$ cat config.mk
export PLATFORM = ihp-sg13g2
export DESIGN_NAME = drr_engine_v3
export DESIGN_NICKNAME = d
export VERILOG_FILES = /design/src/rtl/drr_pkg.sv /design/src/rtl/drr_out_fifo.sv /design/src/rtl/drr_engine_v3.sv
export SDC_FILE = /design/constraint.sdc
export NUM_CORES = 2
export LEC_CHECK = 0
export ABC_CLOCK_PERIOD_IN_PS = 5320
export CELL_PAD_IN_SITES_DETAIL_PLACEMENT = 0
export CELL_PAD_IN_SITES_GLOBAL_PLACEMENT = 1
export CORE_ASPECT_RATIO = 1.1
export CORE_MARGIN = 25
export CORE_UTILIZATION = 41
export DETAILED_ROUTE_END_ITERATION = 8
export DONT_BUFFER_PORTS = 1
export PLACE_DENSITY_LB_ADDON = 0.1
export RECOVER_POWER = 100
export SLEW_MARGIN = 10
export SYNTH_ARGS = -nofsm -noshare
export SYNTH_HDL_FRONTEND = slang
export SYNTH_SLANG_ARGS = --single-unit
$ cat constraint.sdc
create_clock -name clk -period 5.32 [get_ports clk]
set_clock_uncertainty 0.2 [all_clocks]
set_input_delay 0.532 -clock clk [delete_from_list [all_inputs] [get_ports clk]]
set_output_delay 0.532 -clock clk [all_outputs]
set_load 0.05 [all_outputs]
$ cat src/rtl/drr_pkg.sv
// Shared definitions for the DRR rank engine.
//  - Field widths of the class state and the PIFO rank word.
//  - drr_state_t: per-class {ovf, round, credit}.
//  - drr_req_t:   one latched rank request.
//  - pack_rank(): builds {1'b1, ovf, round, zero address field}.
package drr_pkg;

    localparam int DRR_CLASS_W    = 5;
    localparam int DRR_WEIGHT_W   = 16;
    localparam int DRR_OVF_W      = 1;
    localparam int DRR_ROUND_W    = 18;
    localparam int DRR_ADDR_W     = 12;
    localparam int DRR_RESULT_W   = 32;
    localparam int DRR_FIFO_DEPTH = 4;

    typedef struct packed {
        logic [DRR_OVF_W-1:0]    ovf;
        logic [DRR_ROUND_W-1:0]  round;
        logic [DRR_WEIGHT_W-1:0] credit;
    } drr_state_t;

    typedef struct packed {
        logic [DRR_CLASS_W-1:0]  cls;
        logic [DRR_WEIGHT_W-1:0] weight;
        logic [DRR_WEIGHT_W-1:0] quot;
        logic [DRR_WEIGHT_W-1:0] rem;
    } drr_req_t;

    function automatic logic [DRR_RESULT_W-1:0] pack_rank(
        input logic [DRR_OVF_W-1:0]   ovf,
        input logic [DRR_ROUND_W-1:0] round
    );
        return {1'b1, ovf, round, {DRR_ADDR_W{1'b0}}};
    endfunction

endpackage

$ cat src/rtl/drr_out_fifo.sv
// Synchronous output FIFO for rank words.
// Ports:
//  clk, rstn         clock, asynchronous active-low reset (clears contents)
//  push, push_data   write one entry
//  pop               consume head entry when head_valid
//  head_valid        FIFO non-empty
//  head_data         current head entry; stable until popped
//  count             number of stored entries (0..DEPTH)
module drr_out_fifo #(
    parameter int WIDTH = 32,
    parameter int DEPTH = 4
) (
    input  logic                     clk,
    input  logic                     rstn,
    input  logic                     push,
    input  logic [WIDTH-1:0]         push_data,
    input  logic                     pop,
    output logic                     head_valid,
    output logic [WIDTH-1:0]         head_data,
    output logic [$clog2(DEPTH):0]   count
);

    localparam int AW = $clog2(DEPTH);
    localparam int CW = AW + 1;

    logic [WIDTH-1:0] mem [DEPTH];
    logic [AW-1:0]    wr_ptr;
    logic [AW-1:0]    rd_ptr;
    logic             do_push;
    logic             do_pop;

    assign do_pop     = pop && (count != '0);
    // A push into a full FIFO is legal when the head leaves the same cycle.
    assign do_push    = push && ((count != CW'(DEPTH)) || do_pop);
    assign head_valid = (count != '0);
    assign head_data  = mem[rd_ptr];

    always_ff @(posedge clk or negedge rstn) begin
        if (!rstn) begin
            for (int i = 0; i < DEPTH; i++) mem[i] <= '0;
            wr_ptr <= '0;
            rd_ptr <= '0;
            count  <= '0;
        end else begin
            if (do_push) begin
                mem[wr_ptr] <= push_data;
                wr_ptr      <= wr_ptr + AW'(1);
            end
            if (do_pop) rd_ptr <= rd_ptr + AW'(1);
            case ({do_push, do_pop})
                2'b10:   count <= count + CW'(1);
                2'b01:   count <= count - CW'(1);
                default: count <= count;
            endcase
        end
    end

endmodule

$ cat src/rtl/drr_engine_v3.sv
// Pipelined DRR rank calculator feeding the PIFO insert path.
// Two register stages after the request handshake:
//  S0: request latched; class state read (with forwarding from S1 / clear).
//  S1: new state computed, written back, rank pushed into the output FIFO.
// Ports:
//  clk, rstn                    clock, asynchronous active-low reset
//  req_valid/req_ready          request handshake (class, weight, len/weight Q and R)
//  last_pifo_*                  PIFO head snapshot, registered on last_pifo_valid
//  clr_valid, clr_class_id      zero one class's state (always accepted)
//  resp_valid/resp_ready        output FIFO head handshake
//  resp_data                    {1'b1, ovf, round, zero address field}
module drr_engine_v3 import drr_pkg::*; #(
    parameter int CLASS_WIDTH         = DRR_CLASS_W,
    parameter int WEIGHT_WIDTH        = DRR_WEIGHT_W,
    parameter int PIFO_OVERFLOW_WIDTH = DRR_OVF_W,
    parameter int PIFO_ROUND_WIDTH    = DRR_ROUND_W,
    parameter int PIFO_ADDR_WIDTH     = DRR_ADDR_W,
    parameter int RESULT_WIDTH        = DRR_RESULT_W,
    parameter int OUT_FIFO_DEPTH      = DRR_FIFO_DEPTH
) (
    input  logic                           clk,
    input  logic                           rstn,
    input  logic                           req_valid,
    output logic                           req_ready,
    input  logic [CLASS_WIDTH-1:0]         req_class_id,
    input  logic [WEIGHT_WIDTH-1:0]        req_class_weight,
    input  logic [WEIGHT_WIDTH-1:0]        req_div_quotient,
    input  logic [WEIGHT_WIDTH-1:0]        req_div_remain,
    input  logic                           last_pifo_valid,
    input  logic [PIFO_OVERFLOW_WIDTH-1:0] last_pifo_overflow,
    input  logic [PIFO_ROUND_WIDTH-1:0]    last_pifo_round,
    input  logic                           clr_valid,
    input  logic [CLASS_WIDTH-1:0]         clr_class_id,
    output logic                           resp_valid,
    input  logic                           resp_ready,
    output logic [RESULT_WIDTH-1:0]        resp_data
);

    localparam int NUM_CLASSES = 1 << CLASS_WIDTH;
    localparam int STAGES      = 1;
    localparam int RW          = PIFO_ROUND_WIDTH;
    localparam int WW          = WEIGHT_WIDTH;
    localparam int OW          = PIFO_OVERFLOW_WIDTH;
    localparam int CNT_W       = $clog2(OUT_FIFO_DEPTH) + 1;

    // The state/request structs are sized by the package, so the
    // parameters must agree with it.
    if (RESULT_WIDTH != 1 + PIFO_OVERFLOW_WIDTH + PIFO_ROUND_WIDTH + PIFO_ADDR_WIDTH) begin : g_bad_result
        $error("drr_engine_v3: RESULT_WIDTH must equal 1+OVF+ROUND+ADDR");
    end
    if (CLASS_WIDTH != DRR_CLASS_W || WEIGHT_WIDTH != DRR_WEIGHT_W ||
        PIFO_OVERFLOW_WIDTH != DRR_OVF_W || PIFO_ROUND_WIDTH != DRR_ROUND_W ||
        PIFO_ADDR_WIDTH != DRR_ADDR_W || RESULT_WIDTH != DRR_RESULT_W) begin : g_bad_pkg
        $error("drr_engine_v3: parameters disagree with drr_pkg widths");
    end
    if (OUT_FIFO_DEPTH < 2 || (OUT_FIFO_DEPTH & (OUT_FIFO_DEPTH - 1)) != 0) begin : g_bad_depth
        $error("drr_engine_v3: OUT_FIFO_DEPTH must be a power of 2, >= 2");
    end

    drr_state_t            st_mem [NUM_CLASSES];
    logic [OW-1:0]         h_ovf;
    logic [RW-1:0]         h_round;
    logic [STAGES:0]       vld_pipe;      // [0]=S0 occupied, [1]=S1 occupied
    drr_req_t              s0_req;
    drr_req_t              s1_req;
    drr_state_t            s1_st;
    drr_state_t            s0_rd;
    drr_state_t            s1_nxt;
    logic                  rdy_en;
    logic                  accept;
    logic [CNT_W-1:0]      fifo_count;
    logic [CNT_W:0]        in_flight;
    logic                  stale;
    logic [RW:0]           sum;
    logic [WW-1:0]         gap;

    // Credit-based admission: every accepted request already owns a FIFO
    // slot, so the S1 push can never be refused.
    assign in_flight = {1'b0, fifo_count} + (CNT_W+1)'(vld_pipe[0]) + (CNT_W+1)'(vld_pipe[1]);
    assign req_ready = rdy_en && (in_flight < (CNT_W+1)'(OUT_FIFO_DEPTH));
    assign accept    = req_valid && req_ready;

    // S0 read. A clear landing this cycle zeroes the class at the same edge
    // S1 would write it, so it beats the S1 forward.
    always_comb begin
        s0_rd = st_mem[s0_req.cls];
        if (clr_valid && (clr_class_id == s0_req.cls))
            s0_rd = '0;
        else if (vld_pipe[1] && (s1_req.cls == s0_req.cls))
            s0_rd = s1_nxt;
    end

    // S1 compute.
    always_comb begin
        s1_nxt = s1_st;
        sum    = '0;
        gap    = '0;
        stale  = (s1_st.ovf != h_ovf) && (h_round < s1_st.round);
        if (stale) begin
            // Class state belongs to a previous epoch: restart at the head.
            s1_nxt.ovf    = h_ovf;
            s1_nxt.round  = h_round;
            s1_nxt.credit = s1_req.weight - WW'(1);
        end else begin
            if (s1_req.rem > s1_st.credit) begin
                // credit + W - R computed as W - (R - credit): both steps are
                // exact because R > credit and R < W.
                gap           = s1_req.rem - s1_st.credit;
                s1_nxt.credit = s1_req.weight - gap;
                sum           = {1'b0, s1_st.round} + (RW+1)'(s1_req.quot) + (RW+1)'(1);
            end else begin
                s1_nxt.credit = s1_st.credit - s1_req.rem;
                sum           = {1'b0, s1_st.round} + (RW+1)'(s1_req.quot);
            end
            if (sum[RW]) begin
                s1_nxt.round = sum[RW-1:0];
                s1_nxt.ovf   = s1_st.ovf + OW'(1);
            end else if (sum[RW-1:0] < h_round) begin
                // Lagging class catches up to the PIFO head.
                s1_nxt.round  = h_round;
                s1_nxt.credit = s1_req.weight - WW'(1);
            end else begin
                s1_nxt.round = sum[RW-1:0];
            end
        end
    end

    // Class state: S1 write-back, clear applied last so it wins.
    always_ff @(posedge clk or negedge rstn) begin
        if (!rstn) begin
            for (int i = 0; i < NUM_CLASSES; i++) st_mem[i] <= '0;
        end else begin
            if (vld_pipe[1]) st_mem[s1_req.cls] <= s1_nxt;
            if (clr_valid)   st_mem[clr_class_id] <= '0;
        end
    end

    // Pipeline registers and head snapshot.
    always_ff @(posedge clk or negedge rstn) begin
        if (!rstn) begin
            rdy_en   <= 1'b0;
            vld_pipe <= '0;
            s0_req   <= '0;
            s1_req   <= '0;
            s1_st    <= '0;
            h_ovf    <= '0;
            h_round  <= '0;
        end else begin
            rdy_en   <= 1'b1;
            vld_pipe <= {vld_pipe[STAGES-1:0], accept};
            if (accept) begin
                s0_req.cls    <= req_class_id;
                s0_req.weight <= req_class_weight;
                s0_req.quot   <= req_div_quotient;
                s0_req.rem    <= req_div_remain;
            end
            if (vld_pipe[0]) begin
                s1_req <= s0_req;
                s1_st  <= s0_rd;
            end
            if (last_pifo_valid) begin
                h_ovf   <= last_pifo_overflow;
                h_round <= last_pifo_round;
            end
        end
    end

    drr_out_fifo #(
        .WIDTH (RESULT_WIDTH),
        .DEPTH (OUT_FIFO_DEPTH)
    ) u_fifo (
        .clk        (clk),
        .rstn       (rstn),
        .push       (vld_pipe[1]),
        .push_data  (pack_rank(s1_nxt.ovf, s1_nxt.round)),
        .pop        (resp_ready),
        .head_valid (resp_valid),
        .head_data  (resp_data),
        .count      (fifo_count)
    );

endmodule

# Yosys cells after proc, flatten, opt, wreduce, memory -nomap -nowiden
# Index checks and enable logic that the tools add are counted.
[classes] addsub=13 n_mul=0 n_div=0 order_cmp=12 eq_ne=6 shifts=0 muxes=28 bitwise_logic=7 reduce_logical=13
[ops] op="$mux 1120" count=2
[ops] op="$and 1120x1120->1120" count=1
[ops] op="$bwmux 1120" count=1
[ops] op="$not 1120->1120" count=1
[ops] op="$demux 35 s5" count=2
[ops] op="$mux 35" count=7
[ops] op="$bmux 35 s5" count=1
[ops] op="$bwmux 128" count=1
[ops] op="$mux 32" count=3
[ops] op="$bmux 32 s2" count=1
[ops] op="$demux 32 s2" count=1
[ops] op="$mux 16" count=3
[ops] op="$sub 16x16->16" count=3
[ops] op="$mux 19" count=2
[ops] op="$lt 18x18->1" count=2
[ops] op="$mux 18" count=2
[ops] op="$add 18x16->19" count=1
[ops] op="$add 19x1->19 const B" count=1
[ops] op="$ge 6x6->1 const B" count=3
[ops] op="$not 5->6" count=3
[ops] op="$gt 16x16->1" count=1
[ops] op="$sub 16x1->16 const B" count=1
[ops] op="$lt 6x1->1 const B" count=2
[ops] op="$eq 5x5->1" count=2
[ops] op="20 further kinds" count=32
[totals] regBits=1418 latch_bits=0 mem_bits_rw=0 mem_bits_ro=0 in_bits=83 output_inout_bits=34 word_cells=197 n_memories=0

# Longest topological paths before layout
[depth] word_depth=12 depth_mapped=32

# Modules after synthesis
# Synthesis repeated with hierarchy kept, for this count alone.
[unflattened] hier_cells=6693 area_unflattened_um2=134869.5
[modules_own_cells] module="drr_engine_v3" instances=1 cells_each=6331 area_each_um2=123549.5 seq_area_each_um2=62852.6
[modules_own_cells] module="drr_out_fifo" instances=1 cells_each=362 area_each_um2=11320.0 seq_area_each_um2=6613.5

# Worst setup path before layout
# No wires, ideal clock.
[synth_timing] path_type="register to register" startpoint="register s1_st[17] (netlist bit)" endpoint="register s1_st[0] (netlist bit)" setup_time_ns=0.118 arrival_time_ns=3.386 required_ns=5.002 slack_ns=1.616 stages_incl_launch_ff=31 path_buffers=11 cell_sequence="dfrbpq_1 > buf_16 > a22oi_1 > buf_4 > or4_1 > buf_2 > nand3_1 > a221oi_1 > buf_4 > a221oi_1 > buf_8 > mux2_1 > a221oi_1 > buf_1 > mux2_1 > a21oi_1 > o21ai_1 > a22oi_1 > nor4_2 > o21ai_1 > buf_4 > nand4_1 > a21o_1 > a21o_2 > buf_16 > buf_16 > a21o_1 > buf_8 > buf_16 > a221oi_1 > nand2b_1"
[synth_between] elab_chain_cells=10
[synth_lines] item="start, declared" line="drr_engine_v3.sv:66" text="drr_state_t s1_st;"
[synth_lines] item="start signal, assigned" line="drr_engine_v3.sv:159" text="s1_st <= s0_rd;"
[synth_lines] item="$add 18x16->19" line="drr_engine_v3.sv:110, drr_engine_v3.sv:113"
[synth_lines] item="$add 19x1->19" line="drr_engine_v3.sv:110" text="sum = {1'b0, s1_st.round} + (RW+1)'(s1_req.quot) + (RW+1)'(1);"
[synth_lines] item="$mux 19" line="drr_engine_v3.sv:105" text="if (s1_req.rem > s1_st.credit) begin"
[synth_lines] item="$mux 19" line="drr_engine_v3.sv:99" text="if (stale) begin"
[synth_lines] item="$lt 18x18->1" line="drr_engine_v3.sv:118" text="end else if (sum[RW-1:0] < h_round) begin"
[synth_lines] item="$mux 16" line="drr_engine_v3.sv:118"
[synth_lines] item="$mux 16" line="drr_engine_v3.sv:115" text="if (sum[RW]) begin"
[synth_lines] item="$mux 35 (*)" line="drr_engine_v3.sv:99"
[synth_lines] item="$mux 35 (*)" line="drr_engine_v3.sv:89" text="else if (vld_pipe[1] && (s1_req.cls == s0_req.cls))"
[synth_lines] item="$mux 35 (*)" line="drr_engine_v3.sv:87" text="if (clr_valid && (clr_class_id == s0_req.cls))"
# Every way passes the cells marked *; elsewhere a longest branch is shown, timed or not. The select of a mux whose other input is x is not followed.
# A chain may end at the register's enable or synchronous reset.

# Final worst setup path
[layout_timing] startpoint="register s1_st[17] (netlist bit)" endpoint="register st_mem[110] (netlist bit)"
[layout_between] elab_chain_cells=12
[layout_lines] item="$add 18x16->19" line="drr_engine_v3.sv:110, drr_engine_v3.sv:113"
[layout_lines] item="$add 19x1->19" line="drr_engine_v3.sv:110"
[layout_lines] item="$mux 19" line="drr_engine_v3.sv:105"
[layout_lines] item="$mux 19" line="drr_engine_v3.sv:99"
[layout_lines] item="$lt 18x18->1" line="drr_engine_v3.sv:118"
[layout_lines] item="$mux 16" line="drr_engine_v3.sv:118"
[layout_lines] item="$mux 16" line="drr_engine_v3.sv:115"
[layout_lines] item="$mux 35 (*)" line="drr_engine_v3.sv:99"
[layout_lines] item="$bwmux 1120 (*)" line="drr_engine_v3.sv:133" text="if (vld_pipe[1]) st_mem[s1_req.cls] <= s1_nxt;"
[layout_lines] item="$mux 1120 (*)" line="drr_engine_v3.sv:133"
[layout_lines] item="$and 1120x1120->1120 (no source line)"
[layout_lines] item="$mux 1120 (*)" line="drr_engine_v3.sv:134" text="if (clr_valid) st_mem[clr_class_id] <= '0;"
[layout_lines] item="end signal, assigned by index" line="drr_engine_v3.sv:133"
[layout_lines] item="end, declared" line="drr_engine_v3.sv:60" text="drr_state_t st_mem [NUM_CLASSES];"
# Marked as above.

==> flow_metrics.env <==
export IMPL_status="complete, but fails checks"
export IMPL_violations="fanout limit"
export IMPL_gp_congestion=0.486
export IMPL_start_kind="register"
export IMPL_first_global_vias=60200
export IMPL_rows=158
export IMPL_r2r_start="s1_st[17]$_DFFE_PN0P_"
export IMPL_maxCapViolCount=0
export IMPL_nFillCells=19100
export IMPL_dieArea_sq_um=390000
export IMPL_wl_per_cell_microns=45.7
export IMPL_die_width_microns=598
export IMPL_synth_cell_types=43
export IMPL_grt_antenna_before_repair=5
export IMPL_report_power_total_uw=53500
export IMPL_dr_pass1_iters=6
export IMPL_io_buffers=0
export IMPL_cp_num_buf_inv=5
export IMPL_cts_buffers=221
export IMPL_htree_levels=5
export IMPL_vias=59000
export IMPL_cpPeakStageDelay_ps=460
export IMPL_clock_sinks=1370
export IMPL_worstSetupPathDepth=24
export IMPL_crit_chain="a22oi_1 -> or4_1 -> nand3_1 -> a221oi_1 -> buf_1 -> a221oi_1 -> buf_1 -> mux2_1 -> a221oi_1 -> mux2_1 -> a21oi_1 -> o21ai_1 -> a22oi_1 -> nor4_2 -> o21ai_1 -> nand4_1 -> a21o_1 -> a21o_2 -> buf_4 -> buf_4 -> mux2_1 -> buf_1 -> nand2_1 -> a21oi_1"
export IMPL_ant_nets=0
export IMPL_ios=117
export IMPL_grt_ovfl_total=0
export IMPL_clock_path_buffers=4
export IMPL_powerDensity_nw_per_um2=367
export IMPL_synth_top_cell_area_share_pct=49.6
export IMPL_slew_headroom_pct=67.5
export IMPL_grt_setup_unrepaired="false"
export IMPL_grt_pass1_wl_mm=523
export IMPL_fin_crit_ps=4910
export IMPL_finalSetupViolations=0
export IMPL_tritoncts="done"
export IMPL_worst_r2r_path_depth=24
export IMPL_reg2reg_slack_ps=410
export IMPL_tightest_slew_ps=815
export IMPL_wl_mm=367
export IMPL_synth_seq_cells=1370
export IMPL_power_leakage_uw=12.2
export IMPL_via_per_inst=7.36
export IMPL_crit_type="register to register"
export IMPL_area_growth_pct=7.72
export IMPL_drive_gt1_share_pct=3.91
export IMPL_fmax_mhz=203
export IMPL_hp_class="register to register"
export IMPL_die_h_microns=652
export IMPL_slew_viol_final=0
export IMPL_clk_insertion_delay_late_ps=460
export IMPL_period_share_pct=92.4
export IMPL_netlist_top_cells_area="dfrbpq_1 (50%), mux4_1 (10%), nand2_1 (8.5%), a21oi_1 (5.8%), buf_1 (3.2%)"
export IMPL_start_util_pct=41.4
export IMPL_layout_commonest_cell="nand2_1"
export IMPL_drv_fanout=1
export IMPL_yosys_area_top_type="dfrbpq_1"
export IMPL_route_detailed_drc=0
export IMPL_crit_arrival_ps=5030
export IMPL_coreArea_sq_um=327000
export IMPL_syn_instance_count=7432
export IMPL_nets=8085
export IMPL_ir_worst_vdd_mv=13.4
export IMPL_slowest_stage="mux2_1"
export IMPL_avgSynthCellArea_sq_um=18.2
export IMPL_holdWs_ps=80.9
export IMPL_crit_family="compound AO/OA/AOI/OAI gates"
export IMPL_first_iter_violations=3869
export IMPL_setup_worst_path_start="s1_st[17]$_DFFE_PN0P_"
export IMPL_reg2reg_to="st_mem[110]$_DFF_PN0_"
export IMPL_syn_area_sq_um=135000
export IMPL_layout_common_cells="nand2_1 (1586), dfrbpq_1 (1370), buf_1 (1160)"
export IMPL_hpwl_mm=283
export IMPL_critPathRequiredTime_ps=5430
export IMPL_grt_max_degree=32
export IMPL_root_buffer="buf_16"
export IMPL_nWellTaps=0
export IMPL_track_usage_pct=11.8
export IMPL_cp_max_fo=8
export IMPL_worst_setup_path_endpoint="st_mem[110]$_DFF_PN0_"
export IMPL_clkTransAtPathRegs_ps=30
export IMPL_endpoint_kind="register"
export IMPL_yosys_warnings=1
export IMPL_seq_area_frac_synth_pct=49.6
export IMPL_hold_viol=0
-- what timing repair did --
action                                  CTS  global route
hold buffers                             75             0
setup buffers                             2             4
resized for setup                         0             5
pin swaps                                 1             2
endpoints found under the setup margin   11           539
hold endpoints to repair                 78             0
-- final cells by class --
type / count / area, sq um / area share [%]
sequential: 1370 / 67100 / 46.1
multi-input combinational: 5007 / 57000 / 39.1
clock buffer: 234 / 10600 / 7.28
timing repair buffer: 1284 / 10300 / 7.09
inverter: 105 / 582 / 0.400
tie: 13 / 94.3 / 0.0647
antenna: 2 / 10.9 / 0.00747
-- cell usage after synthesis (all sizes together) --
library cell and n:
dfrbpq 1370, buf 948, nor2b 44, nand2b 80
a21oi 873, inv 105, nor4 13, a221oi 272
a21o 29, tielo 1, tiehi 1, xor2 38
and3 20, mux4 367, or3 7, or4 6
or2 23, nand3 91, nand4 14, and2 31
o21ai 360, nand2 1588, a22oi 113, mux2 188
xnor2 87, nor2 560, nor3 131, and4 28
nand3b 44
-- flip-flops by register name, summed over array words and instances, names as in the netlist --
name / count
u_fifo.count: 3
u_fifo.rd_ptr: 2
s0_req: 53
rdy_en: 1
h_ovf: 1
h_round: 18
u_fifo.wr_ptr: 2
s1_req: 53
vld_pipe: 2
u_fifo.mem: 80
st_mem: 1120
s1_st: 35
-- logic make-up (layout without fill, tap and decap cells) --
family	count (synthesis)	after routing	share of synthesized area (%)
AO/OA/AOI/OAI	1647	1647	12.4
XOR/XNOR	125	125	1.34
buffers and inverters	1053	1623	8.26
flip-flops	1370	1370	49.6
multiplexers	555	555	12.9
other	2	15	0.0107
AND/OR/NAND/NOR	2680	2680	15.5
-- report_power, final --
part / switching [uW] / internal [uW]
sequential: 1960 / 20500
clock: 3370 / 6400
combinational: 13400 / 7960
-- per-stage QoR --
stage	instance area [sq um]	utilization (%)	setup TNS (ps)	worst slack (ps)	cells
6_report	146000	44.6	0	406	8015
5_1_grt	146000	44.6	0	18.8	8013
4_1_cts	146000	44.6	0	228	8004
3_5_place_dp	134000	41.0	-492	-108	7693
3_3_place_gp	134000	41.0	-1300	-182	7693
2_1_floorplan	135000	-	0	1620	7443
-- worst register-to-register path, stage by stage, from the launching register on --
cell and delay, ps:
dfrbpq_1 280, a22oi_1 190, or4_1 260, nand3_1 90, a221oi_1 90, buf_1 140
a221oi_1 270, buf_1 230, mux2_1 230, a221oi_1 290, mux2_1 250, a21oi_1 90
o21ai_1 60, a22oi_1 120, nor4_2 80, o21ai_1 220, nand4_1 210, a21o_1 150
a21o_2 180, buf_4 130, buf_4 130, mux2_1 460, buf_1 280, nand2_1 90
a21oi_1 70
-- worst min path at each step --
stage	startpoint	end	slack, ps	depth (start not counted)
finish	u_fifo.mem[31]$_DFFE_PN0P_	u_fifo.mem[31]$_DFFE_PN0P_	80	1
global route	resp_ready	u_fifo.wr_ptr[0]$_DFFE_PN0P_	20	3
CTS	resp_ready	u_fifo.wr_ptr[0]$_DFFE_PN0P_	1	3
detailed placement	u_fifo.mem[24]$_DFFE_PN0P_	u_fifo.mem[24]$_DFFE_PN0P_	80	2
global placement	u_fifo.mem[118]$_DFFE_PN0P_	u_fifo.mem[118]$_DFFE_PN0P_	70	2
floorplan	vld_pipe[0]$_DFF_PN0_	vld_pipe[1]$_DFF_PN0_	-9	0
-- metal layers --
| layer | vias to the layer above | GRT usage [%] | wire length [microns] |
|---|---|---|---|
| Metal5 | - | 0 | 202 |
| Metal4 | 26 | 0.277 | 10200 |
| Metal3 | 1226 | 20.1 | 174000 |
| Metal2 | 29300 | 27.5 | 183000 |
| Metal1 | 28400 | - | - |
No activity file was read; power rests on OpenSTA's default activity.
